`src/rtl/rv32i_types.sv`:
```
// Shared type definitions for the rv32i memory subsystem.
package rv32i_types;

    // Memory arbiter FSM: waiting for a request, or holding one open against memory.
    typedef enum logic {
        ARB_IDLE = 1'b0,
        ARB_BUSY = 1'b1
    } arb_state_t;

endpackage

```
`src/rtl/rr_picker.sv`:
```
// Rotating-priority encoder: returns the first set request bit strictly after
// last_grant, wrapping around, so the most recently served port is searched last.
module rr_picker #(
    parameter int NUM_PORTS = 2,
    parameter int IDX_WIDTH = $clog2(NUM_PORTS)
) (
    input  logic [NUM_PORTS-1:0] req,
    input  logic [IDX_WIDTH-1:0] last_grant,
    output logic                 valid,
    output logic [IDX_WIDTH-1:0] grant
);

    int                   cand_int;
    logic [IDX_WIDTH-1:0] cand_idx;

    // Walk the ports in rotated order and keep the first requester found.
    always_comb begin
        valid    = 1'b0;
        grant    = '0;
        cand_int = 0;
        cand_idx = '0;
        for (int k = 1; k <= NUM_PORTS; k++) begin
            cand_int = (int'(last_grant) + k) % NUM_PORTS;
            cand_idx = cand_int[IDX_WIDTH-1:0];
            if (!valid && req[cand_idx]) begin
                valid = 1'b1;
                grant = cand_idx;
            end
        end
    end

endmodule

```
`src/rtl/mem_arbiter.sv`:
```
// N-port round-robin arbiter in front of a single hold-until-resp memory port.
// One transaction is open at a time; all mem_* outputs come straight from flops.
module mem_arbiter
    import rv32i_types::*;
#(
    parameter int  NUM_PORTS  = 2,
    parameter int  ADDR_WIDTH = 32,
    parameter int  DATA_WIDTH = 32,
    localparam int BE_WIDTH   = DATA_WIDTH / 8,
    localparam int IDX_WIDTH  = $clog2(NUM_PORTS)
) (
    input  logic                            clk,
    input  logic                            rst_n,
    input  logic [NUM_PORTS-1:0]            req_read,
    input  logic [NUM_PORTS-1:0]            req_write,
    input  logic [NUM_PORTS*BE_WIDTH-1:0]   req_byte_enable,
    input  logic [NUM_PORTS*ADDR_WIDTH-1:0] req_address,
    input  logic [NUM_PORTS*DATA_WIDTH-1:0] req_wdata,
    output logic [NUM_PORTS-1:0]            req_resp,
    output logic [DATA_WIDTH-1:0]           req_rdata,
    output logic                            mem_read,
    output logic                            mem_write,
    output logic [BE_WIDTH-1:0]             mem_byte_enable,
    output logic [ADDR_WIDTH-1:0]           mem_address,
    output logic [DATA_WIDTH-1:0]           mem_wdata,
    input  logic                            mem_resp,
    input  logic [DATA_WIDTH-1:0]           mem_rdata
);

    arb_state_t           state_q, state_d;
    logic [IDX_WIDTH-1:0] grant_q, grant_d;
    logic [IDX_WIDTH-1:0] last_grant_q, last_grant_d;
    logic                 mem_read_q, mem_read_d;
    logic                 mem_write_q, mem_write_d;
    logic [BE_WIDTH-1:0]  be_q, be_d;
    logic [ADDR_WIDTH-1:0] addr_q, addr_d;
    logic [DATA_WIDTH-1:0] wdata_q, wdata_d;

    logic [NUM_PORTS-1:0] req_any;
    logic                 pick_valid;
    logic [IDX_WIDTH-1:0] pick_idx;
    logic                 pick_write;
    logic [BE_WIDTH-1:0]  pick_be;
    logic [ADDR_WIDTH-1:0] pick_addr;
    logic [DATA_WIDTH-1:0] pick_wdata;
    logic                 resp_fire;

    assign req_any = req_read | req_write;

    rr_picker #(
        .NUM_PORTS (NUM_PORTS),
        .IDX_WIDTH (IDX_WIDTH)
    ) u_picker (
        .req        (req_any),
        .last_grant (last_grant_q),
        .valid      (pick_valid),
        .grant      (pick_idx)
    );

    // Mux out the chosen port's request fields; a write strobe overrides a read.
    always_comb begin
        pick_write = 1'b0;
        pick_be    = '0;
        pick_addr  = '0;
        pick_wdata = '0;
        for (int p = 0; p < NUM_PORTS; p++) begin
            if (pick_idx == IDX_WIDTH'(p)) begin
                pick_write = req_write[p];
                pick_be    = req_byte_enable[p*BE_WIDTH +: BE_WIDTH];
                pick_addr  = req_address[p*ADDR_WIDTH +: ADDR_WIDTH];
                pick_wdata = req_wdata[p*DATA_WIDTH +: DATA_WIDTH];
            end
        end
    end

    // Next-state logic: grant and latch in IDLE, wait for mem_resp in BUSY.
    always_comb begin
        state_d      = state_q;
        grant_d      = grant_q;
        last_grant_d = last_grant_q;
        mem_read_d   = mem_read_q;
        mem_write_d  = mem_write_q;
        be_d         = be_q;
        addr_d       = addr_q;
        wdata_d      = wdata_q;
        case (state_q)
            ARB_IDLE: begin
                if (pick_valid) begin
                    state_d     = ARB_BUSY;
                    grant_d     = pick_idx;
                    mem_write_d = pick_write;
                    mem_read_d  = !pick_write;
                    be_d        = pick_write ? pick_be : '1;
                    addr_d      = pick_addr;
                    wdata_d     = pick_wdata;
                end
            end
            ARB_BUSY: begin
                if (mem_resp) begin
                    state_d      = ARB_IDLE;
                    last_grant_d = grant_q;
                    mem_read_d   = 1'b0;
                    mem_write_d  = 1'b0;
                end
            end
            default: state_d = ARB_IDLE;
        endcase
    end

    // State and latched transaction registers; reset gives port 0 first priority.
    always_ff @(posedge clk or negedge rst_n) begin
        if (!rst_n) begin
            state_q      <= ARB_IDLE;
            grant_q      <= '0;
            last_grant_q <= IDX_WIDTH'(NUM_PORTS - 1);
            mem_read_q   <= 1'b0;
            mem_write_q  <= 1'b0;
            be_q         <= '0;
            addr_q       <= '0;
            wdata_q      <= '0;
        end else begin
            state_q      <= state_d;
            grant_q      <= grant_d;
            last_grant_q <= last_grant_d;
            mem_read_q   <= mem_read_d;
            mem_write_q  <= mem_write_d;
            be_q         <= be_d;
            addr_q       <= addr_d;
            wdata_q      <= wdata_d;
        end
    end

    // Completion is steered back in the same cycle; a stray mem_resp in IDLE is dropped.
    assign resp_fire = (state_q == ARB_BUSY) && mem_resp;
    assign req_resp  = resp_fire ? (NUM_PORTS'(1) << grant_q) : '0;
    assign req_rdata = resp_fire ? mem_rdata : '0;

    assign mem_read        = mem_read_q;
    assign mem_write       = mem_write_q;
    assign mem_byte_enable = be_q;
    assign mem_address     = addr_q;
    assign mem_wdata       = wdata_q;

    // A master raising read and write together is a protocol error upstream.
    a_no_rw_conflict: assert property (@(posedge clk) disable iff (!rst_n)
        ((req_read & req_write) == '0));

endmodule

```
`config.mk`:
```
export PLATFORM = asap7
export DESIGN_NAME = mem_arbiter
export DESIGN_NICKNAME = d
export VERILOG_FILES = /design/src/rtl/rv32i_types.sv /design/src/rtl/rr_picker.sv /design/src/rtl/mem_arbiter.sv
export SDC_FILE = /design/constraint.sdc
export NUM_CORES = 1
export LEC_CHECK = 0
export ABC_AREA = 1
export BUFFER_PORTS_ARGS = -buffer_cell BUFx2_ASAP7_75t_R
export CORE_MARGIN = 1
export CORE_UTILIZATION = 43
export CORNER = WC
export CTS_BUF_LIST = BUFx4_ASAP7_75t_R
export DETAILED_ROUTE_END_ITERATION = 7
export HOLD_SLACK_MARGIN = 8.0
export PLACE_DENSITY_LB_ADDON = 0.25
export SYNTH_ARGS = -nofsm -noshare
export SYNTH_HDL_FRONTEND = slang
export SYNTH_SLANG_ARGS = --single-unit
```
`constraint.sdc`:
```
# times in ps, capacitances in fF
create_clock -name clk -period 340 [get_ports clk]
set_input_delay 17 -clock clk [delete_from_list [all_inputs] [get_ports clk]]
set_output_delay 17 -clock clk [all_outputs]
set_load 2 [all_outputs]
```
# == After elaboration in Yosys (flattened, before gate mapping) ==
# Index checks and enable logic that the tools add are counted.
# totals
regBits,73
input_bits,175
out_inout_bits,104
elab_cells,47
# op_classes
add_sub_neg,2
magnitude_cmp,2
n_eq_ne,2
n_shift,1
mux,23
bitwise,2
n_reduce_logical,7
# op_table
cell,n
$mux W32,3
$mux W1,14
$mux W4,2
$pmux W1 S2,3
$reduce_and A2 Y1,3
$lt A1 B2 Y1 const B,2
$ne A2 B2 Y1 const B,2
$add A1 B1 Y1 const B,2
$logic_and A1 B1 Y1,2
$logic_not A1 Y1,2
$mux W2,1
$or A2 B2 Y2,1
$shl A1 B1 Y2 const A,1
$not A1 Y1,1

# == Longest topological paths before layout ==
# Gate-level depths: netlist of run 1.
# logic_depth
ltp_word,11
ltp_mapped,7
depth_no_buf,6

# == Hierarchy ==
# A second synthesis of run 1 with hierarchy kept.
# unflattened
hier_cells,447
hier_area_um2,66.033
# by_module_without_submodules
module,instances,cells_per_inst,area_per_inst_um2,seq_area_each_um2
mem_arbiter,1,444,65.770,27.673
rr_picker,1,3,0.262,0.000

# == Worst setup path before layout of run 1 ==
# OpenSTA, ideal clock, no wires.
# synth_timing
path_type,reg-to-reg
startpoint,register state_q
endpoint,"register wdata_q[0], in the netlist mem_wdata[0]"
setup_ps,40.6
arrival_ps,315.7
required_time_ps,299.4
path_slack_ps,-16.3
path_stages_with_launch,7
n_path_buf,2
period_less_slack_ps,356.3
path_cell_list,DFFASRHQNx1 -> INVx2 -> AOI21x1 -> BUFx3 -> BUFx4 -> OAI21x1 -> OAI22x1
# synth_between
elab_chain_cells,2
# synth_lines
element,line_no,text
start: declaration,mem_arbiter.sv:30,"arb_state_t state_q, state_d;"
start signal: assignment,mem_arbiter.sv:122,state_q <= state_d;
$not A1 Y1 (no source line),--,
$reduce_and A2 Y1 (no source line),--,
end signal: assignment,mem_arbiter.sv:129,wdata_q <= wdata_d;
end: declaration,mem_arbiter.sv:37,"logic [DATA_WIDTH-1:0] wdata_q, wdata_d;"
# Every way passes these cells.
# A chain may end at the register's enable or synchronous reset.

# == Final worst setup path of run 1 ==
# layout_timing
startpoint,register state_q
endpoint,output req_resp[1]
# layout_between
elab_chain_cells,2
# layout_lines
element,line_no,text
$logic_and A1 B1 Y1,mem_arbiter.sv:134,assign resp_fire = (state_q == ARB_BUSY) && mem_resp;
$mux W2,mem_arbiter.sv:135,assign req_resp = resp_fire ? (NUM_PORTS'(1) << grant_q) : '0;
end: declaration,mem_arbiter.sv:19,"output logic [NUM_PORTS-1:0] req_resp,"
# Every way passes these cells.

==> impl_metrics.py, run 1 <==
metrics = {
    "worst_setup_path": {
        "critPathMaxFanout": 18,
        "setup.worst_path.end": "req_resp[1]",
        "critical_path_class": "reg2out",
        "r2r_slack_ps": -21,
        "r2r-end": "mem_address[6]$_DFFE_PN0P_",
        "r2r-start": "state_q$_DFF_PN0_",
        "worstPathRequired_ps": 323,
        "crit_path_start_kind": "flip-flop",
        "arrival_ps": 349,
        "worstSetupStartpoint": "state_q$_DFF_PN0_",
        "cp-end-kind": "primary output",
        "reg2regPathDepth": 6,
    },
    "logic_synthesis": {
        "synthTopCellsByArea": "DFFASRHQNx1, OAI22x1, OAI21x1, NOR2x1, INVx1",
        "synth_area_per_cell_um2": 0.144,
        "synth_top_cell_area_share_pct": 42.4,
        "synthCells": 455,
        "netlist.top_cell.by_area": "DFFASRHQNx1",
        "synth_cell_type_count": 23,
        "synth_area_um2": 65.3,
        "yosysWarnings": 1,
        "ys_seq_area_share_pct": 42.4,
        "synth-seq-cells": 73,
    },
    "finish": {
        "syn_to_final_growth_pct": 89.6,
        "fin_cells": 1298,
        "fin_nets": 1379,
        "final_layout_size_suffix_gt1_share_pct": 61.5,
        "antennaDiodeCount": 0,
    },
    "status": {
        "violations": "negative setup slack",
        "status": "finished with violations",
    },
    "routing": {
        "drtPass1Iterations": 4,
        "final_antenna_net_count": 0,
        "via_per_inst": 6.06,
        "vias": 7864,
        "drcViolationCount": 0,
        "wl_mm": 2.56,
        "drtIter0Drc": 162,
        "wl_per_cell_um": 1.98,
    },
    "global_routing": {
        "grt_max_degree": 25,
        "grt-ovfl-total": 0,
        "grt_pass1_wl_mm": 3.17,
        "grt_pass1_vias": 6728,
        "grtUsageTotal_pct": 11.9,
    },
    "power": {
        "swShare_pct": 43.8,
        "vdd.ir_drop.worst_v": 0.00506,
        "p_leak_uw": 1.33,
        "p_clk_share_pct": 7.5,
        "internal-power_uw": 844,
        "combPwrFrac_pct": 63.8,
        "p_switching_uw": 659,
        "power.share.sequential_pct": 28.7,
        "power.density_nw_per_um2": 12100,
    },
    "sta": {
        "slew_headroom_pct": 45.4,
        "min_period_ps": 366,
        "worst_slack_ps": -25.5,
        "rsz0062_at_grt": "yes",
        "maxSlewViolCount": 0,
        "hold_ws_ps": 10.3,
        "hold_viol": 0,
        "skew_ps": 5.63,
        "max_freq_mhz": 2740,
        "fin_crit_sh_pct": 108,
        "finalSetupViolations": 103,
        "tightest_slew_ps": 175,
    },
    "floorplanning": {
        "core_region_area_um2": 149,
        "die_height_um": 14.3,
        "io-pin-count": 279,
        "start_util_pct": 43.9,
        "dieWidth_um": 14.3,
        "rows": 45,
        "die-area_um2": 205,
    },
    "clock_network": {
        "numCtsBuffers": 9,
        "cts_sinks": 73,
        "ctsRootBufferMaster": "BUFx4",
        "ctsHtreeMaxLevel": 3,
        "cts_tree": "built",
        "clk_pin_slew_worst_paths_ps": 36,
        "clk_path_buf_depth": 2,
        "clk_latency_ps": 90,
    },
    "placed_design": {
        "gp_congestion": 0.663,
        "dpl.cell_count": 892,
        "dp.final_hpwl_mm": 1.41,
        "io_buffers": 278,
    },
    "min_path": {
        "min_path_type": "in2reg",
    },
    "run": {
        "cap_viol_max_count": 0,
    },
}
==> per-layer routing <==
layer	track usage, %	up-vias	wire length [um]	share of wire [%]
M1	-	2920	-	-
M2	22.4	4053	724	28
M3	24.4	716	1340	52
M4	6.08	169	322	13
M5	5.32	4	169	6.6
M6	0	2	0	0
M7	0	-	2	0.078
==> how the worst min path moves through the flow <==
| stage | startpoint | endpoint | slack (ps) | depth (start not counted) |
|---|---|---|---|---|
| floorplan | rst_n | last_grant_q$_DFFE_PN1P_ | -26 | 0 |
| global placement | rst_n | mem_wdata[31]$_DFFE_PN0P_ | 39 | 1 |
| detailed placement | rst_n | mem_wdata[31]$_DFFE_PN0P_ | 39 | 1 |
| CTS | req_address[7] | mem_address[7]$_DFFE_PN0P_ | -47 | 3 |
| global route | req_address[57] | mem_address[25]$_DFFE_PN0P_ | 7 | 5 |
| finish | req_address[57] | mem_address[25]$_DFFE_PN0P_ | 10 | 5 |
==> repair_timing <==
| action | in CTS | in global routing |
|---|---|---|
| pin swaps | 14 | 12 |
| hold buffers | 184 | 191 |
| setup buffers | 3 | 8 |
| setup endpoints to repair | 39 | 105 |
| gates cloned | 2 | 3 |
| resized for setup | 46 | 25 |
| hold endpoints to repair | 96 | 68 |
==> kinds of logic (layout without fill, tap and decap cells) <==
group / after synthesis / count (layout) / share of synthesized area, %
flip-flops: 73 / 73 / 42.4
AO/OA/AOI/OAI: 145 / 145 / 28.5
buffers and inverters: 116 / 797 / 11.0
AND/OR/NAND/NOR: 120 / 120 / 18.1
other: 1 / 73 / 0.0669
==> power by group through the flow <==
stage | combinational, uW | sequential, uW | clock, uW
2_1_floorplan | 578 | 422 | 0
5_1_grt | 995 | 435 | 120
6_report | 960 | 431 | 113
3_3_place_gp | 779 | 429 | 0
3_5_place_dp | 788 | 432 | 0
4_1_cts | 848 | 426 | 113
==> Yosys cell counts, drive strengths merged <==
| cell | n |
|---|---|
| AND3 | 34 |
| OR3 | 1 |
| INV | 81 |
| OA21 | 1 |
| NOR2 | 72 |
| OAI21 | 69 |
| OAI22 | 64 |
| BUF | 35 |
| AND2 | 1 |
| NAND3 | 1 |
| NAND2 | 11 |
| AO21 | 6 |
| TIEHI | 1 |
| AOI21 | 5 |
| DFFASRHQN | 73 |
==> state kept, by name (all words and copies together) (netlist names) <==
| signal | count |
|---|---|
| state_q | 1 |
| mem_write | 1 |
| grant_q | 1 |
| last_grant_q | 1 |
| mem_byte_enable | 4 |
| mem_address | 32 |
| mem_wdata | 32 |
| mem_read | 1 |
==> through the flow <==
step	TNS [ps]	setup WS (ps)	instance area, um2	util [%]	power [uW]
floorplan	-102	-2.60	69.0	-	1000
global placement	-3.23	-3.23	91.5	61.5	1210
detailed placement	-11.2	-9.71	91.5	61.5	1220
CTS	-917	-19.3	108	72.3	1390
global route	-2598	-36.3	124	83.2	1550
finish	-1388	-25.5	124	83.2	1500
==> cell usage in the layout (no fill, tap or decap), types with 2 or more instances in the layout <==
cell type | synthesis | layout
TIEHIx1 | 1 | 73
NAND2x2 | 1 | 2
AND3x1 | 34 | 34
INVx2 | 3 | 7
AO21x1 | 6 | 6
BUFx4f | 4 | 2
INVx1 | 78 | 78
BUFx6f | 1 | 12
BUFx10 | 0 | 4
NOR2x1 | 52 | 52
NAND2x1 | 10 | 9
BUFx4 | 1 | 10
NOR2x2 | 20 | 20
BUFx12f | 3 | 9
OAI21x1 | 69 | 69
DFFASRHQNx1 | 73 | 73
BUFx2 | 13 | 631
AOI21x1 | 5 | 5
OAI22x1 | 64 | 64
BUFx3 | 13 | 42
==> cell type report <==
| class | instances | area (um2) |
|---|---|---|
| clock buffer | 10 | 1.02 |
| timing repair buffer | 701 | 55.0 |
| fill | 542 | 25.1 |
| sequential | 73 | 27.7 |
| inverter | 81 | 3.59 |
| multi-input combinational | 265 | 30.5 |
| clock inverter | 5 | 0.306 |
| tie | 73 | 3.19 |
| tap | 90 | 2.62 |
==> critical path: stages, from the launching register on <==
cell and delay [ps]:
DFFASRHQNx1 102, INVx2 39, BUFx12f 39, AND3x1 43
BUFx3 33
Note: power is estimated with default switching activity, not from simulation.
==> run 2: changes to the inputs <==
- CORE_ASPECT_RATIO: not set -> 0.6
- PLACE_DENSITY: not set -> 0.79
- PLACE_DENSITY_LB_ADDON: 0.25 -> not set
- clock period: 340 -> 300 ps (I/O delays scaled with it)
==> run 2 against run 1 <==
The run still ends with negative setup slack unresolved. Sequential cell count is the same. Clock skew increased by 1.1 ps. Cell area rose by 2.4%. Sequential share of layout area shrank 0.53 points. Non-clock buffer count grew 53. Setup slack got worse by 56 ps.
==> impl_metrics.py, run 2 (same netlist as run 1, synthesis figures left out) <==
metrics = {
    "routing": {
        "drtPass1Iterations": 4,
        "wl_m4_um": 515,
        "top_layer_used": "M6",
        "drtIter0Drc": 135,
        "via_per_inst": 6.42,
        "m2Wirelength_um": 815,
        "wl_m3_mm": 1.47,
        "drcViolationCount": 0,
        "wl_per_cell_um": 2.24,
        "wl_mm": 2.98,
        "final_antenna_net_count": 0,
        "vias": 8558,
    },
    "placed_design": {
        "dpl.cell_count": 892,
        "dp.final_hpwl_mm": 1.58,
        "gp_congestion": 0.579,
        "io_buffers": 278,
    },
    "finish": {
        "fin_cells": 1332,
        "layout_commonest_cell": "BUFx2",
        "fin_nets": 1432,
        "final_core_util_pct": 84.6,
        "fillCellCount": 493,
        "syn_to_final_growth_pct": 94.2,
        "antennaDiodeCount": 0,
        "final_layout_size_suffix_gt1_share_pct": 63.2,
        "mostFrequentLayoutCells": "BUFx2, INVx1, DFFASRHQNx1, TIEHIx1, OAI21x1",
    },
    "clock_network": {
        "clk_latency_ps": 93,
        "clk_pin_slew_worst_paths_ps": 37,
        "ctsHtreeMaxLevel": 3,
        "numCtsBuffers": 9,
        "cts_sinks": 73,
        "ctsRootBufferMaster": "BUFx4",
        "cts_tree": "built",
        "clk_path_buf_depth": 2,
    },
    "power": {
        "p_leak_uw": 1.37,
        "vdd.ir_drop.worst_v": 0.00698,
        "power.density_nw_per_um2": 13800,
        "total_power_uw": 1750,
    },
    "sta": {
        "hold_ws_ps": 14.5,
        "finalSetupViolations": 106,
        "min_period_ps": 382,
        "hold_viol": 0,
        "rsz0062_at_grt": "yes",
        "tightest_slew_ps": 174,
        "fin_crit_sh_pct": 127,
        "maxSlewViolCount": 0,
        "slew_headroom_pct": 45.6,
        "worst_slack_ps": -81.9,
        "skew_ps": 6.71,
        "max_freq_mhz": 2620,
    },
    "global_routing": {
        "grt_max_degree": 24,
        "grt-ovfl-total": 0,
        "grt_pass1_wl_mm": 3.50,
        "grtUsageTotal_pct": 13.2,
        "grt_pass1_vias": 7116,
    },
    "floorplanning": {
        "die_height_um": 11.5,
        "start_util_pct": 43.5,
        "io-pin-count": 279,
        "die-area_um2": 207,
        "core_region_area_um2": 150,
        "dieWidth_um": 17.9,
        "rows": 35,
    },
    "worst_setup_path": {
        "worstPathRequired_ps": 361,
        "worst_path_largest_cell_delay_ps": 99,
        "cpMostUsedCell": "BUFx6f",
        "critPathMaxFanout": 10,
        "crit_family": "buffers and inverters",
        "path_cells": "INVx2 > BUFx2 > AOI21x1 > BUFx6f > BUFx6f > OAI21x1 > OAI22x1",
        "crit_path_start_kind": "flip-flop",
        "arrival_ps": 443,
        "cp_num_buf_inv": 4,
        "critical_path_class": "reg2reg",
        "cp-end-kind": "flip-flop",
        "worst_path_max_delay_cell": "DFFASRHQNx1",
    },
    "status": {
        "status": "finished with violations",
        "violations": "negative setup slack",
    },
    "run": {
        "cap_viol_max_count": 0,
    },
    "min_path": {
        "min_path_type": "in2reg",
    },
}
[run 2: metrics by stage]
| step | setup TNS, ps | cell area, um2 | setup WS (ps) |
|---|---|---|---|
| 4_1_cts | -6472 | 110 | -71.8 |
| 2_1_floorplan | -2535 | 69.2 | -38.8 |
| 3_5_place_dp | -2837 | 93.0 | -47.8 |
| 6_report | -7056 | 127 | -81.9 |
| 5_1_grt | -8069 | 127 | -93.5 |
| 3_3_place_gp | -2376 | 93.0 | -39.3 |
[run 2: layout make-up]
type	instances	area (um2)	area share, %
tap	70	2.04	1.61
clock inverter	6	0.423	0.333
sequential	73	27.7	21.8
inverter	81	3.59	2.83
clock buffer	10	1.02	0.804
tie	73	3.19	2.52
timing repair buffer	754	58.4	46.0
multi-input combinational	265	30.5	24.1
[run 2: worst min-delay path, cell delays in order]
cell     delay (ps)
BUFx2            26
BUFx2            30
INVx1            19
NAND2x1          17
OAI21x1          12
OAI21x1          14
[run 2: path summary, 6_finish.rpt]
check / start / end / slack (ps) / depth (start not counted)
setup / recovery: state_q$_DFF_PN0_ / mem_wdata[6]$_DFFE_PN0P_ / -82 / 7
hold / removal: req_write[0] / mem_write$_DFFE_PN0P_ / 14 / 6
setup reg to reg: state_q$_DFF_PN0_ / mem_wdata[6]$_DFFE_PN0P_ / -82 / 7
hold reg to reg: mem_wdata[24]$_DFFE_PN0P_ / mem_wdata[24]$_DFFE_PN0P_ / 81 / 1
max in group asynchronous: rst_n / last_grant_q$_DFFE_PN1P_ / 153 / 5
min in group asynchronous: rst_n / mem_wdata[6]$_DFFE_PN0P_ / 21 / 5
[run 2: per-layer routing]
layer / GRT usage, % / up-vias
M1: - / 3027
M2: 25.6 / 4365
M3: 26.5 / 998
M4: 8.10 / 164
M5: 4.42 / 4
M6: 0 / 0
M7: 0 / -
[run 2: power breakdown]
group / switching (uW) / leakage (uW) / total (uW) / internal (uW)
Clock: 82.0 / 0.0225 / 135 / 52.8
Sequential: 92.1 / 0.177 / 493 / 401
Combinational: 607 / 1.17 / 1120 / 516
[run 2: repair_timing]
item | in CTS | in global routing
pin swaps | 1 | 0
endpoints found under the setup margin | 106 | 106
hold buffers | 185 | 221
setup buffers | 12 | 3
endpoints found under the hold margin | 94 | 68
cloned | 3 | 0
gates resized for setup | 46 | 4
